==> config.mk <==
export PLATFORM = asap7
export DESIGN_NAME = gecko_writeback
export DESIGN_NICKNAME = d
export VERILOG_FILES = /design/src/rtl/gecko_writeback.sv
export SDC_FILE = /design/constraint.sdc
export NUM_CORES = 1
export LEC_CHECK = 0
export BUFFER_PORTS_ARGS = -buffer_cell BUFx2_ASAP7_75t_R
export CAP_MARGIN = 20
export CORE_ASPECT_RATIO = 0.9
export CORE_MARGIN = 1
export CORE_UTILIZATION = 49
export CORNER = BC
export DETAILED_ROUTE_END_ITERATION = 10
export PLACE_DENSITY = 0.95
export SYNTH_ARGS = -nofsm -noshare
export SYNTH_HDL_FRONTEND = slang
export SYNTH_SLANG_ARGS = --single-unit
==> constraint.sdc <==
# times in ps, capacitances in fF
create_clock -name clk -period 340 [get_ports clk]
set_input_delay 17 -clock clk [delete_from_list [all_inputs] [get_ports clk]]
set_output_delay 17 -clock clk [all_outputs]
set_load 5 [all_outputs]
==> src/rtl/gecko_writeback.sv <==
// gecko_writeback: arbitrates the execute, memory and system result streams
// into the single register-file write port, one result per cycle.
// Payload layout on every *_data input: {addr[4:0], speculative, value[31:0]}.
module gecko_writeback #(
  parameter bit FIXED_PRIORITY = 1'b0
) (
  input  logic        clk,
  input  logic        rst,
  input  logic        execute_result_valid,
  output logic        execute_result_ready,
  input  logic [37:0] execute_result_data,
  input  logic        memory_result_valid,
  output logic        memory_result_ready,
  input  logic [37:0] memory_result_data,
  input  logic        system_result_valid,
  output logic        system_result_ready,
  input  logic [37:0] system_result_data,
  input  logic        clear_speculative,
  output logic        reg_write_enable,
  output logic [4:0]  reg_write_addr,
  output logic [31:0] reg_write_value,
  output logic [1:0]  retired_instructions
);

  typedef enum logic [1:0] {
    SRC_EXECUTE = 2'd0,
    SRC_MEMORY  = 2'd1,
    SRC_SYSTEM  = 2'd2
  } source_t;

  source_t     rr_ptr;
  logic [2:0]  valid_vec;
  logic [2:0]  grant;
  logic [37:0] granted_data;
  logic        transfer;
  logic        keep_result;

  assign valid_vec = {system_result_valid, memory_result_valid, execute_result_valid};

  // Choose at most one source per cycle; nothing is granted while in reset.
  always_comb begin
    grant = 3'b000;
    if (FIXED_PRIORITY) begin
      if (valid_vec[2])      grant = 3'b100;
      else if (valid_vec[1]) grant = 3'b010;
      else if (valid_vec[0]) grant = 3'b001;
    end else begin
      case (rr_ptr)
        SRC_EXECUTE: begin
          if (valid_vec[0])      grant = 3'b001;
          else if (valid_vec[1]) grant = 3'b010;
          else if (valid_vec[2]) grant = 3'b100;
        end
        SRC_MEMORY: begin
          if (valid_vec[1])      grant = 3'b010;
          else if (valid_vec[2]) grant = 3'b100;
          else if (valid_vec[0]) grant = 3'b001;
        end
        SRC_SYSTEM: begin
          if (valid_vec[2])      grant = 3'b100;
          else if (valid_vec[0]) grant = 3'b001;
          else if (valid_vec[1]) grant = 3'b010;
        end
        default: grant = 3'b000;
      endcase
    end
    if (rst) grant = 3'b000;
  end

  assign execute_result_ready = grant[0];
  assign memory_result_ready  = grant[1];
  assign system_result_ready  = grant[2];
  assign transfer             = |grant;

  // Route the granted payload; a speculative result is dropped when a flush is requested.
  always_comb begin
    granted_data = '0;
    case (grant)
      3'b001:  granted_data = execute_result_data;
      3'b010:  granted_data = memory_result_data;
      3'b100:  granted_data = system_result_data;
      default: granted_data = '0;
    endcase
    keep_result = !(granted_data[32] && clear_speculative);
  end

  // Move the round-robin pointer to the source after the one just granted.
  always_ff @(posedge clk or posedge rst) begin
    if (rst) begin
      rr_ptr <= SRC_EXECUTE;
    end else if (transfer) begin
      case (grant)
        3'b001:  rr_ptr <= SRC_MEMORY;
        3'b010:  rr_ptr <= SRC_SYSTEM;
        3'b100:  rr_ptr <= SRC_EXECUTE;
        default: rr_ptr <= rr_ptr;
      endcase
    end
  end

  // Register the write port; x0 retires without writing, flushed results neither write nor retire.
  always_ff @(posedge clk or posedge rst) begin
    if (rst) begin
      reg_write_enable     <= 1'b0;
      reg_write_addr       <= 5'd0;
      reg_write_value      <= 32'd0;
      retired_instructions <= 2'd0;
    end else if (transfer) begin
      reg_write_enable     <= keep_result && (granted_data[37:33] != 5'd0);
      reg_write_addr       <= granted_data[37:33];
      reg_write_value      <= granted_data[31:0];
      retired_instructions <= {1'b0, keep_result};
    end else begin
      reg_write_enable     <= 1'b0;
      retired_instructions <= 2'd0;
    end
  end

endmodule

; Word-level counts from Yosys, hierarchy flattened
; Index checks and enable logic that the tools add are counted.
[word_totals]
reg_bits = 42
out_inout_bits = 43
input_bits = 120
[classes]
reduce_logical = 8
n_eq_ne = 5
n_mux = 15
[ops]
columns = cell, count
row1 = one-hot mux 38 bit (3 select lines), 1
row2 = two-way mux 3 bit, 7
row3 = one-hot mux 3 bit (3 select lines), 1
row4 = one-hot mux 2 bit (3 select lines), 1
row5 = nonzero test 5 bit, 1
row6 = two-way mux 2 bit, 2
row7 = equality test 3 x 1 -> 1 bit (second input constant), 1
row8 = equality test 3 x 2 -> 1 bit (second input constant), 1
row9 = equality test 3 bit (second input constant), 1
row10 = two-way mux 1 bit, 3
row11 = nonzero test 3 bit, 1
row12 = OR reduction 3 bit, 1
row13 = equality test 2 x 1 -> 1 bit (second input constant), 1
row14 = equality test 2 bit (second input constant), 1
row15 = logical AND 1 bit, 2
row16 = zero test 2 bit, 1
row17 = AND reduction 2 bit, 1
row18 = zero test 1 bit, 1

; Depth between registers and ports, before layout
; Gate-level depths: netlist of the first run.
[depth]
ltp_word = 11
depth_mapped = 8
depth_no_buf = 6

; Worst setup path before layout of the first run
; No wires, ideal clock.
[synth_timing]
kind = input port to flip-flop
from = input port rst
to = register reg_write_value[11]
stages = 7
setup_ps = 14.7
t_required_ps = 325.3
arrival_time_ps = 194.5
setup_slack_ps = 130.9
path_cell_list = INVx2 AND3x1 OA21x2 BUFx3 BUFx3 AO222x2 OA21x2
[synth_via]
elab_chain_len = 3
elab_cells_between_ends = 6
[synth_rtl]
columns = element, line
row1 = start: declaration, 8  ; input logic rst,
row2 = two-way mux 3 bit (*), 67  ; if (rst) grant = 3'b000;
row3 = via memory_result_ready, 13  ; output logic memory_result_ready,
row4 = equality test 3 bit (tied with other cells), 78  ; case (grant)
row5 = one-hot mux 38 bit (3 select lines), 78
row6 = end signal: assignment, 111  ; reg_write_value <= granted_data[31:0];
row7 = end: declaration, 21  ; output logic [31:0] reg_write_value,
; Mark *: on every way through the listed nets, which the timed path passes. The rest lies on a longest branch.
; A chain may end at the register's enable or synchronous reset.

; Final worst setup path of the first run
[layout_timing]
from = register rr_ptr[0]
to = output port memory_result_ready
[layout_via]
elab_chain_len = 3
elab_cells_between_ends = 5
[layout_rtl]
columns = element, line
row1 = start: declaration, 31  ; source_t rr_ptr;
row2 = start signal: assignment, 96  ; default: rr_ptr <= rr_ptr;
row3 = equality test 2 bit (tied with other cells), 48  ; case (rr_ptr)
row4 = one-hot mux 3 bit (3 select lines) (*), 48
row5 = two-way mux 3 bit (*), 67
row6 = end: declaration, 13
; Mark *: on every way between the ends. The rest lies on a longest branch, timed or not.

==> run_results.csv, run 1 <==
group,metric,value,unit
route,via_per_inst,6.39,
worst_setup_path,reg2reg_setup_slack,89,ps
cts,cts_post_setup_buffers_inserted,0,
timing,worst-slew-pin-transition,111,ps
synthesis,ys.warnings.count,1,
route,drt-wirelength-per-cell,1.85,µm
status,status,"finished, final reports clean",
cells_and_area,proportion_of_layout_cells_with_a_drive_suffix_above_1,0.597,
timing,setup_viol_count_final,0,
floorplan,dieWidth,10.8,µm
pwr,power.ir.vdd_worst,4950,µV
timing,achievable-frequency,3820,MHz
route,via_count,3097,
cts,tritoncts_buffer_count,5,
timing,hold_vio_cnt_final,0,
synthesis,ys.flop_type,"DFFASRHQNx1_ASAP7_75t_R",
pwr,p_leak,0.0234,µW
floorplan,placement_rows,29,
floorplan,die_height,9.92,µm
worst_setup_path,timing.rr.end,"reg_write_value[16]$_DFFE_PP0P_",
place,place.gp.congestion,0.528,
global_routing,grt_first_pass_wirelength,1400,µm
synthesis,syn_inst,227,
global_routing,overflow,0,
synthesis,share_of_the_yosys_chip_area_belonging_to_registers,0.455,
cts,clock-root-buffer,"BUFx2_ASAP7_75t_R",
timing,hold_slack,2.19,ps
global_routing,grt_start_max_net_pins,42,
cts,tritoncts_num_sinks,41,
worst_setup_path,crit_path_start,"rr_ptr[0]$_DFFE_PP0P_",
cells_and_area,fillerInstances,346,
worst_setup_path,type_of_the_setup_path_with_the_least_slack,"flip-flop to primary output",
synthesis,ys_seq_elements,41,
place,placedInstanceArea,47.9,µm²
cts,worstSkewPairLatency,39,ps
timing,slew_violations,0,
route,first_iter_violations,72,
worst_setup_path,timing.critical_path.arrival,245,ps
cts,cts_tree,"built",
cells_and_area,final_design_area_no_fill,49.0,µm²
place,place_hpwl,700,µm
synthesis,mean_post_synth_cell_area,0.150,µm²
synthesis,synth_largest_area_cell,"DFFASRHQNx1_ASAP7_75t_R",
timing,grt_setup_unrepaired,"false",
route,detailedRoute.firstPassIterationCount,4,
worst_setup_path,timing.critical_path.to,"memory_result_ready",
synthesis,post-synth-top-area-fraction,0.455,
timing,max_slew_margin,0.652,
synthesis,post_synth_instance_area,34.1,µm²
global_routing,grt_pass1_vias,3164,
floorplan,initial_utilization,0.499,
worst_setup_path,timing.critical_path.from_type,"flip-flop",
pwr,design_power_total,1150,µW
cts,cts.clk_slew.worst_paths,27,ps
synthesis,synthDistinctLibCells,22,
timing,final_min_period_over_clock_period,0.770,
global_routing,global_route.usage.total,0.102,
cells_and_area,final_net_count,546,
route,final_antenna_net_count,0,
floorplan,io_pins,163,
floorplan,dieArea,107,µm²
synthesis,synth_common_cells,"INVx1_ASAP7_75t_R, DFFASRHQNx1_ASAP7_75t_R, AO222x2_ASAP7_75t_R",
worst_setup_path,worstSetupEndpointType,"primary output",
cells_and_area,areaGrowthSynthToFinish,43.5,%
floorplan,floorplan.core_area,68.5,µm²
run,maxCapViolCount,0,
cts,maximum_level_of_the_cts_h_tree,2,
cells_and_area,number_of_antenna_cells_inserted,0,
worst_setup_path,startpoint_of_the_worst_slack_reg_to_reg_timing_path,"rr_ptr[0]$_DFFE_PP0P_",
worst_setup_path,worstPathRequired,323,ps
cts,ctsLongestPathBuffers,2,
synthesis,synth.most_common_cell,"INVx1_ASAP7_75t_R",
worst_setup_path,path_max_fanout,23,
timing,totalNegativeSetupSlack,0,ps
worst_setup_path,worstRegToRegCells,6,
timing,fin_crit,262,ps
place,port_buffers,161,
synthesis,synth_async_sr_flop_share,1.00,
route,drt_drc_violations_left,0,
synthesis,synthTopCellsByArea,"DFFASRHQNx1_ASAP7_75t_R, AO222x2_ASAP7_75t_R, OA21x2_ASAP7_75t_R",
timing,finClkSkew,3.62,ps
worst_hold_path,hp-class,"input port to async pin",
route,drt-total-wl,898,µm
pwr,powerDensity,23500,nW/µm²
[worst max-delay path: stages (launching register included)]
cell                     delay, ps
DFFASRHQNx1_ASAP7_75t_R         57
NAND2x1_ASAP7_75t_R             19
AND3x1_ASAP7_75t_R              19
OA21x2_ASAP7_75t_R              39
BUFx3_ASAP7_75t_R               37
BUFx2_ASAP7_75t_R               27
[worst min path at each step]
stage / start / endpoint / slack, ps / cells after the start
6_report: rst / reg_write_value[25]$_DFFE_PP0P_ / 2 / 4
5_1_grt: system_result_data[17] / reg_write_value[17]$_DFFE_PP0P_ / 0.5 / 3
4_1_cts: rst / reg_write_value[25]$_DFFE_PP0P_ / 2 / 4
3_5_place_dp: clear_speculative / retired_instructions[0]$_DFF_PP0_ / 27 / 2
3_3_place_gp: clear_speculative / retired_instructions[0]$_DFF_PP0_ / 27 / 2
2_1_floorplan: clear_speculative / retired_instructions[0]$_DFF_PP0_ / 12 / 1
[cells by family after synthesis]
family | count (synthesis) | share of synthesized area
AND/OR/NAND/NOR | 37 | 0.0969
buffers and inverters | 64 | 0.117
flip-flops | 41 | 0.455
other | 2 | 0.00256
AO/OA/AOI/OAI | 83 | 0.328
[final cells by class]
| cell class | instances | area [µm²] | area share |
|---|---|---|---|
| clock buffers | 7 | 0.612 | 0.0125 |
| clock inverters | 1 | 0.0729 | 0.00149 |
| inverters | 44 | 1.94 | 0.0396 |
| multi-input cells | 120 | 14.6 | 0.299 |
| flip-flops and latches | 41 | 15.5 | 0.317 |
| well taps | 58 | 1.69 | 0.0345 |
| tie cells | 42 | 1.84 | 0.0375 |
| repair buffers | 172 | 12.7 | 0.259 |
[report_power, final]
part | internal (µW) | switching, µW | total (µW)
registers | 322 | 61.8 | 384
clock network | 38.5 | 58.5 | 96.9
logic | 304 | 366 | 670
total | 665 | 486 | 1150
[metal layers]
layer	global-route usage	routed length [µm]
M6	0	0
M2	0.201	261
M3	0.192	394
M4	0.0556	158
M7	0	0
M5	0.0547	83
[state kept, by name (all words and copies together), names as in the netlist]
signal	count
reg_write_value	32
reg_write_addr	5
rr_ptr	2
reg_write_enable	1
retired_instructions	1
[stage by stage]
stage	cells	setup WS, ps	util
5_1_grt	485	70.1	0.715
4_1_cts	484	80.4	0.714
6_report	485	78.1	0.715
3_3_place_gp	471	103	0.699
3_5_place_dp	471	96.7	0.699
2_1_floorplan	267	131	-
[what timing repair did]
item,CTS,global route
hold buffers,5,1
hold endpoints to repair,9,1
resized for setup,0,0
[placed cells by master, fill, tap and decap left out, types with 2 or more instances in the layout]
cell	netlist	final
AND3x1_ASAP7_75t_R	2	2
TIEHIx1_ASAP7_75t_R	1	41
NAND2x1_ASAP7_75t_R	29	29
BUFx2_ASAP7_75t_R	8	173
OA211x2_ASAP7_75t_R	2	2
AO21x1_ASAP7_75t_R	11	11
AO222x2_ASAP7_75t_R	38	38
AND2x2_ASAP7_75t_R	2	2
DFFASRHQNx1_ASAP7_75t_R	41	41
BUFx3_ASAP7_75t_R	4	4
INVx1_ASAP7_75t_R	43	43
OA21x2_ASAP7_75t_R	30	30
No activity file was read; power rests on OpenSTA's default activity.
==> inputs of run 2 (changes only) <==
--- a/config.mk
+++ b/config.mk
@@ -9,10 +9,10 @@
 export CAP_MARGIN = 20
 export CORE_ASPECT_RATIO = 0.9
 export CORE_MARGIN = 1
-export CORE_UTILIZATION = 49
+export CORE_UTILIZATION = 41
 export CORNER = BC
 export DETAILED_ROUTE_END_ITERATION = 10
-export PLACE_DENSITY = 0.95
+export PLACE_DENSITY = 0.88
 export SYNTH_ARGS = -nofsm -noshare
 export SYNTH_HDL_FRONTEND = slang
 export SYNTH_SLANG_ARGS = --single-unit
==> constraint.sdc (replaced) <==
# times in ps, capacitances in fF
create_clock -name clk -period 220 [get_ports clk]
set_input_delay 11 -clock clk [delete_from_list [all_inputs] [get_ports clk]]
set_output_delay 11 -clock clk [all_outputs]
set_load 5 [all_outputs]
==> run_results.csv, run 2 (synthesis results as in run 1) <==
group,metric,value,unit
status,status,"finished, final reports clean",
place,port_buffers,161,
cts,clock-root-buffer,"BUFx2_ASAP7_75t_R",
floorplan,io_pins,163,
worst_setup_path,crit_path_top_cell_by_count,"NAND2x1_ASAP7_75t_R",
cells_and_area,fillerInstances,395,
worst_hold_path,hp-class,"input port to flip-flop",
pwr,p_leak,0.0275,µW
worst_setup_path,worstPathCellList,"NAND2x1 -> AND3x1 -> OA211x2 -> NOR3x2 -> BUFx10 -> NAND2x1 -> OA21x2",
cells_and_area,largest_register,"reg_write_value",
route,detailedRoute.firstPassIterationCount,4,
timing,hold_vio_cnt_final,0,
route,via_count,3470,
cells_and_area,largest_registers,"reg_write_value x32, reg_write_addr x5, rr_ptr x2",
floorplan,initial_utilization,0.427,
timing,totalNegativeSetupSlack,0,ps
cts,tritoncts_num_sinks,41,
route,final_antenna_net_count,0,
floorplan,die_height,10.7,µm
route,drt-wirelength-per-cell,1.84,µm
worst_setup_path,worstPathRequired,248,ps
global_routing,grt_pass1_vias,3286,
worst_setup_path,cp_top_family,"simple AND/OR/NAND/NOR gates",
place,place_hpwl,748,µm
cells_and_area,layout.cells.most_common,"BUFx2_ASAP7_75t_R",
timing,finClkSkew,4.62,ps
place,place.gp.congestion,0.551,
place,dpl.cell_count,482,
worst_setup_path,critPathMaxStageDelay,52,ps
cts,tritoncts_buffer_count,5,
worst_setup_path,timing.critical_path.arrival,247,ps
cts,cts_tree,"built",
floorplan,dieArea,124,µm²
cells_and_area,largest_register_ff_count,32,
timing,setup_viol_count_final,0,
timing,slew_violations,0,
timing,worst-slew-pin-transition,56.6,ps
cts,ctsLongestPathBuffers,2,
global_routing,grt_start_max_net_pins,37,
cells_and_area,multiInputGateArea,14.6,µm²
cells_and_area,number_of_antenna_cells_inserted,0,
floorplan,dieWidth,11.6,µm
route,first_iter_violations,120,
cells_and_area,areaGrowthSynthToFinish,59.6,%
timing,grt_setup_unrepaired,"false",
cells_and_area,postLayoutCoreUtil,0.681,
floorplan,floorplan.core_area,80.0,µm²
cells_and_area,final_net_count,609,
global_routing,global_route.usage.total,0.0935,
route,via_per_inst,6.29,
worst_setup_path,critical-path-slowest-cell,"DFFASRHQNx1_ASAP7_75t_R",
cells_and_area,count_of_non_filler_cells_in_the_finished_layout,552,
worst_setup_path,path_max_fanout,36,
cts,maximum_level_of_the_cts_h_tree,2,
worst_setup_path,timing.critical_path.from_type,"flip-flop",
cells_and_area,register_area,15.5,µm²
route,drt-total-wl,1020,µm
cells_and_area,proportion_of_layout_cells_with_a_drive_suffix_above_1,0.649,
worst_setup_path,type_of_the_setup_path_with_the_least_slack,"flip-flop to flip-flop",
timing,fin_crit,220,ps
cts,worstSkewPairLatency,40,ps
timing,achievable-frequency,4550,MHz
floorplan,placement_rows,31,
route,drt_drc_violations_left,0,
cts,cts.clk_slew.worst_paths,28,ps
global_routing,grt_first_pass_wirelength,1500,µm
worst_setup_path,crit_buf_inv,1,
global_routing,overflow,0,
timing,final_min_period_over_clock_period,0.999,
run,maxCapViolCount,0,
pwr,power.ir.vdd_worst,8610,µV
cells_and_area,layout_common_cells,"BUFx2_ASAP7_75t_R, INVx1_ASAP7_75t_R, DFFASRHQNx1_ASAP7_75t_R, TIEHIx1_ASAP7_75t_R, AO222x2_ASAP7_75t_R",
pwr,powerDensity,34800,nW/µm²
timing,hold_slack,1.37,ps
timing,max_slew_margin,0.823,
worst_setup_path,worstSetupEndpointType,"flip-flop",
-- run 2: layout make-up --
type | count | share of cell area
multi-input cells | 120 | 0.269
well taps | 62 | 0.0332
inverters | 44 | 0.0356
flip-flops and latches | 41 | 0.285
tie cells | 42 | 0.0337
clock buffers | 8 | 0.0174
repair buffers | 235 | 0.326
-- run 2: timing repair --
action	in CTS	in global routing
setup endpoints to repair	2	23
setup buffers	2	5
pin swaps	1	1
hold buffers	26	29
hold endpoints to repair	25	28
cloned	0	0
resized for setup	3	6
-- run 2: power breakdown --
part	switching [µW]	internal [µW]	total (µW)
Clock	89.9	102	192
Combinational	588	525	1110
Sequential	94.2	498	592
-- run 2: final timing paths --
| path | start | end | slack, ps | cells past startpoint |
|---|---|---|---|---|
| min reg2reg | reg_write_value[2]$_DFFE_PP0P_ | reg_write_value[2]$_DFFE_PP0P_ | 49 | 2 |
| max reg2reg | rr_ptr[0]$_DFFE_PP0P_ | reg_write_value[1]$_DFFE_PP0P_ | 0.2 | 7 |
| min | system_result_data[26] | reg_write_value[26]$_DFFE_PP0P_ | 1 | 3 |
| min in group asynchronous | rst | reg_write_value[20]$_DFFE_PP0P_ | 14 | 5 |
| max | rr_ptr[0]$_DFFE_PP0P_ | reg_write_value[1]$_DFFE_PP0P_ | 0.2 | 7 |
| max in group asynchronous | rst | reg_write_value[18]$_DFFE_PP0P_ | 155 | 6 |
-- run 2: through the flow --
step / total power (µW) / cell area [µm²] / setup slack (ps)
global route: 1950 / 54.5 / 0.113
finish: 1900 / 54.5 / 0.186
global placement: 1630 / 48.7 / 13.5
floorplan: 1400 / 35.9 / 15.6
detailed placement: 1650 / 48.7 / 6.69
CTS: 1870 / 51.8 / 1.38
-- run 2: worst min-delay path, delay by kind of cell --
family | cells | cell delay, ps
AOI/OAI and AO/OA | 2 | 33
buffers and inverters | 1 | 11
-- run 2: metal layers --
metal  up-vias  share of wire  routed length [µm]  GRT usage
M1        1299              -                   -          -
M2        1792           0.32                 320      0.191
M3         297           0.47                 479      0.180
M4          82           0.14                 146     0.0480
M5           0          0.067                  68     0.0418
M6           0              0                   0          0
M7           -              0                   0          0
==> inputs of run 3 (changes only) <==
--- a/config.mk
+++ b/config.mk
@@ -8,7 +8,7 @@
 export BUFFER_PORTS_ARGS = -buffer_cell BUFx2_ASAP7_75t_R
 export CAP_MARGIN = 20
 export CORE_ASPECT_RATIO = 0.9
-export CORE_MARGIN = 1
+export CORE_MARGIN = 2
 export CORE_UTILIZATION = 41
 export CORNER = BC
 export DETAILED_ROUTE_END_ITERATION = 10
==> run_results.csv, run 3 (synthesis results as in run 1) <==
group,metric,value,unit
worst_setup_path,path_max_fanout,34,
cts,clock-root-buffer,"BUFx2_ASAP7_75t_R",
route,detailedRoute.firstPassIterationCount,4,
cells_and_area,areaGrowthSynthToFinish,60.7,%
cells_and_area,largest_register_ff_count,32,
timing,hold_vio_cnt_final,0,
cells_and_area,count_of_non_filler_cells_in_the_finished_layout,555,
route,wl_m2,352,µm
route,via_per_inst,6.31,
pwr,portion_of_total_power_attributed_to_combinational_logic,0.588,
timing,fin_crit,226,ps
global_routing,overflow,0,
route,final_antenna_net_count,0,
global_routing,grt_first_pass_wirelength,1730,µm
floorplan,initial_utilization,0.427,
timing,final_min_period_over_clock_period,1.03,
floorplan,placement_rows,31,
place,place.gp.congestion,0.559,
place,dpl.cell_count,480,
worst_hold_path,worst_hold_startpoint,"system_result_data[32]",
global_routing,grt_start_max_net_pins,35,
global_routing,global_route.usage.total,0.0782,
status,violated_checks,"setup timing",
cells_and_area,largest_register,"reg_write_value",
timing,worst-slew-pin-transition,85.4,ps
cells_and_area,fillerInstances,400,
worst_hold_path,hp-class,"input port to flip-flop",
run,maxCapViolCount,0,
floorplan,die_height,12.7,µm
route,wl_m3,531,µm
cells_and_area,number_of_antenna_cells_inserted,0,
cells_and_area,layout_common_cells,"BUFx2_ASAP7_75t_R, INVx1_ASAP7_75t_R, DFFASRHQNx1_ASAP7_75t_R, TIEHIx1_ASAP7_75t_R, AO222x2_ASAP7_75t_R",
place,place_hpwl,910,µm
route,drt-wirelength-per-cell,2.17,µm
route,first_iter_violations,117,
route,via_count,3504,
worst_setup_path,reg2reg_setup_slack,-6,ps
worst_setup_path,timing.critical_path.from_type,"flip-flop",
timing,max_slew_margin,0.733,
worst_setup_path,worstRegToRegCells,7,
worst_setup_path,worstPathRequired,247,ps
cells_and_area,postLayoutCoreUtil,0.686,
cts,cts_tree,"built",
worst_setup_path,worstSetupEndpointType,"flip-flop",
cts,cts.clk_slew.worst_paths,27,ps
floorplan,dieWidth,13.6,µm
pwr,netSwitchingFraction,0.410,
cts,tritoncts_num_sinks,41,
worst_setup_path,startpoint_of_the_worst_slack_reg_to_reg_timing_path,"rr_ptr[0]$_DFFE_PP0P_",
pwr,seqPwrFrac,0.313,
floorplan,floorplan.core_area,80.0,µm²
timing,timing.final.ws_setup,-6.01,ps
place,place_ws,5.25,ps
route,drt_drc_violations_left,0,
cells_and_area,layout.cells.most_common,"BUFx2_ASAP7_75t_R",
worst_hold_path,worst_hold_path.num_cells,4,
pwr,p_leak,0.0277,µW
floorplan,dieArea,172,µm²
pwr,switch_pwr,782,µW
worst_setup_path,timing.rr.end,"reg_write_value[30]$_DFFE_PP0P_",
floorplan,io_pins,163,
timing,hold_slack,1.69,ps
pwr,power.ir.vdd_worst,9020,µV
pwr,power.share.clock,0.098,
timing,achievable-frequency,4420,MHz
cts,ctsLongestPathBuffers,2,
route,drt-total-wl,1210,µm
cells_and_area,proportion_of_layout_cells_with_a_drive_suffix_above_1,0.657,
pwr,internal_power,1120,µW
worst_setup_path,type_of_the_setup_path_with_the_least_slack,"flip-flop to flip-flop",
cells_and_area,final_net_count,612,
status,status,"finished with violations",
place,port_buffers,161,
cts,maximum_level_of_the_cts_h_tree,2,
timing,setup_viol_count_final,10,
timing,slew_violations,0,
worst_hold_path,timing.hold.worst_endpoint,"reg_write_enable$_DFF_PP0_",
global_routing,grt_pass1_vias,3408,
timing,finClkSkew,3.67,ps
route,m4WireLength,219,µm
cts,tritoncts_buffer_count,5,
pwr,powerDensity,34800,nW/µm²
cells_and_area,largest_registers,"reg_write_value x32, reg_write_addr x5, rr_ptr x2",
cts,worstSkewPairLatency,39,ps
worst_setup_path,timing.critical_path.arrival,253,ps
run 3: worst max-delay path, stage by stage (launching register included):
cell                     delay, ps
DFFASRHQNx1_ASAP7_75t_R         57
NAND2x1_ASAP7_75t_R             16
AND3x1_ASAP7_75t_R              19
OA211x2_ASAP7_75t_R             27
NOR3x2_ASAP7_75t_R              16
BUFx10_ASAP7_75t_R              22
NAND2x1_ASAP7_75t_R             17
OA21x2_ASAP7_75t_R              18
run 3: through the flow:
step,setup TNS [ps],total power [µW],area (µm²)
finish,-39.4,1910,54.9
global route,-41.9,1970,54.9
CTS,0,1880,52.7
detailed placement,0,1650,48.6
global placement,0,1640,48.6
floorplan,0,1400,35.9
run 3: power by group through the flow:
stage / Clock [µW] / Sequential (µW) / Combinational, µW
after floorplan: 0 / 591 / 806
after global placement: 0 / 599 / 1040
after detailed placement: 0 / 602 / 1050
after CTS: 190 / 593 / 1100
after global routing: 198 / 606 / 1170
final: 188 / 598 / 1120
run 3: worst max path at each step:
stage / start / to / slack, ps / cells after the start
floorplan: rr_ptr[0]$_DFFE_PP0P_ / reg_write_value[12]$_DFFE_PP0P_ / 16 / 8
global placement: rr_ptr[0]$_DFFE_PP0P_ / reg_write_enable$_DFF_PP0_ / 11 / 7
global route: rr_ptr[0]$_DFFE_PP0P_ / reg_write_value[24]$_DFFE_PP0P_ / -6 / 7
CTS: rr_ptr[0]$_DFFE_PP0P_ / system_result_ready / 0.2 / 5
finish: rr_ptr[0]$_DFFE_PP0P_ / reg_write_value[30]$_DFFE_PP0P_ / -6 / 7
detailed placement: rr_ptr[0]$_DFFE_PP0P_ / reg_write_enable$_DFF_PP0_ / 5 / 7
run 3: final cells by class:
| type | instances | area (µm²) | area share |
|---|---|---|---|
| timing repair buffer | 238 | 18.0 | 0.328 |
| sequential | 41 | 15.5 | 0.283 |
| multi-input combinational | 120 | 14.8 | 0.270 |
| inverter | 44 | 1.94 | 0.0353 |
| tie | 42 | 1.84 | 0.0335 |
| tap | 62 | 1.81 | 0.0330 |
| clock buffer | 8 | 0.904 | 0.0165 |
run 3: what timing repair did:
action / 4_1_cts / 5_1_grt
setup buffers: 4 / 0
gates cloned: 0 / 1
gates resized for setup: 1 / 9
hold buffers: 39 / 23
pin swaps: 1 / 2
endpoints found under the hold margin: 35 / 18
endpoints found under the setup margin: 3 / 12
run 3: per-layer routing:
layer,share of wire,global-route usage,vias up
M1,-,-,1305
M2,0.29,0.142,1774
M3,0.44,0.145,328
M4,0.18,0.0596,97
M5,0.085,0.0408,0
M6,0,0,0
M7,0,0,-
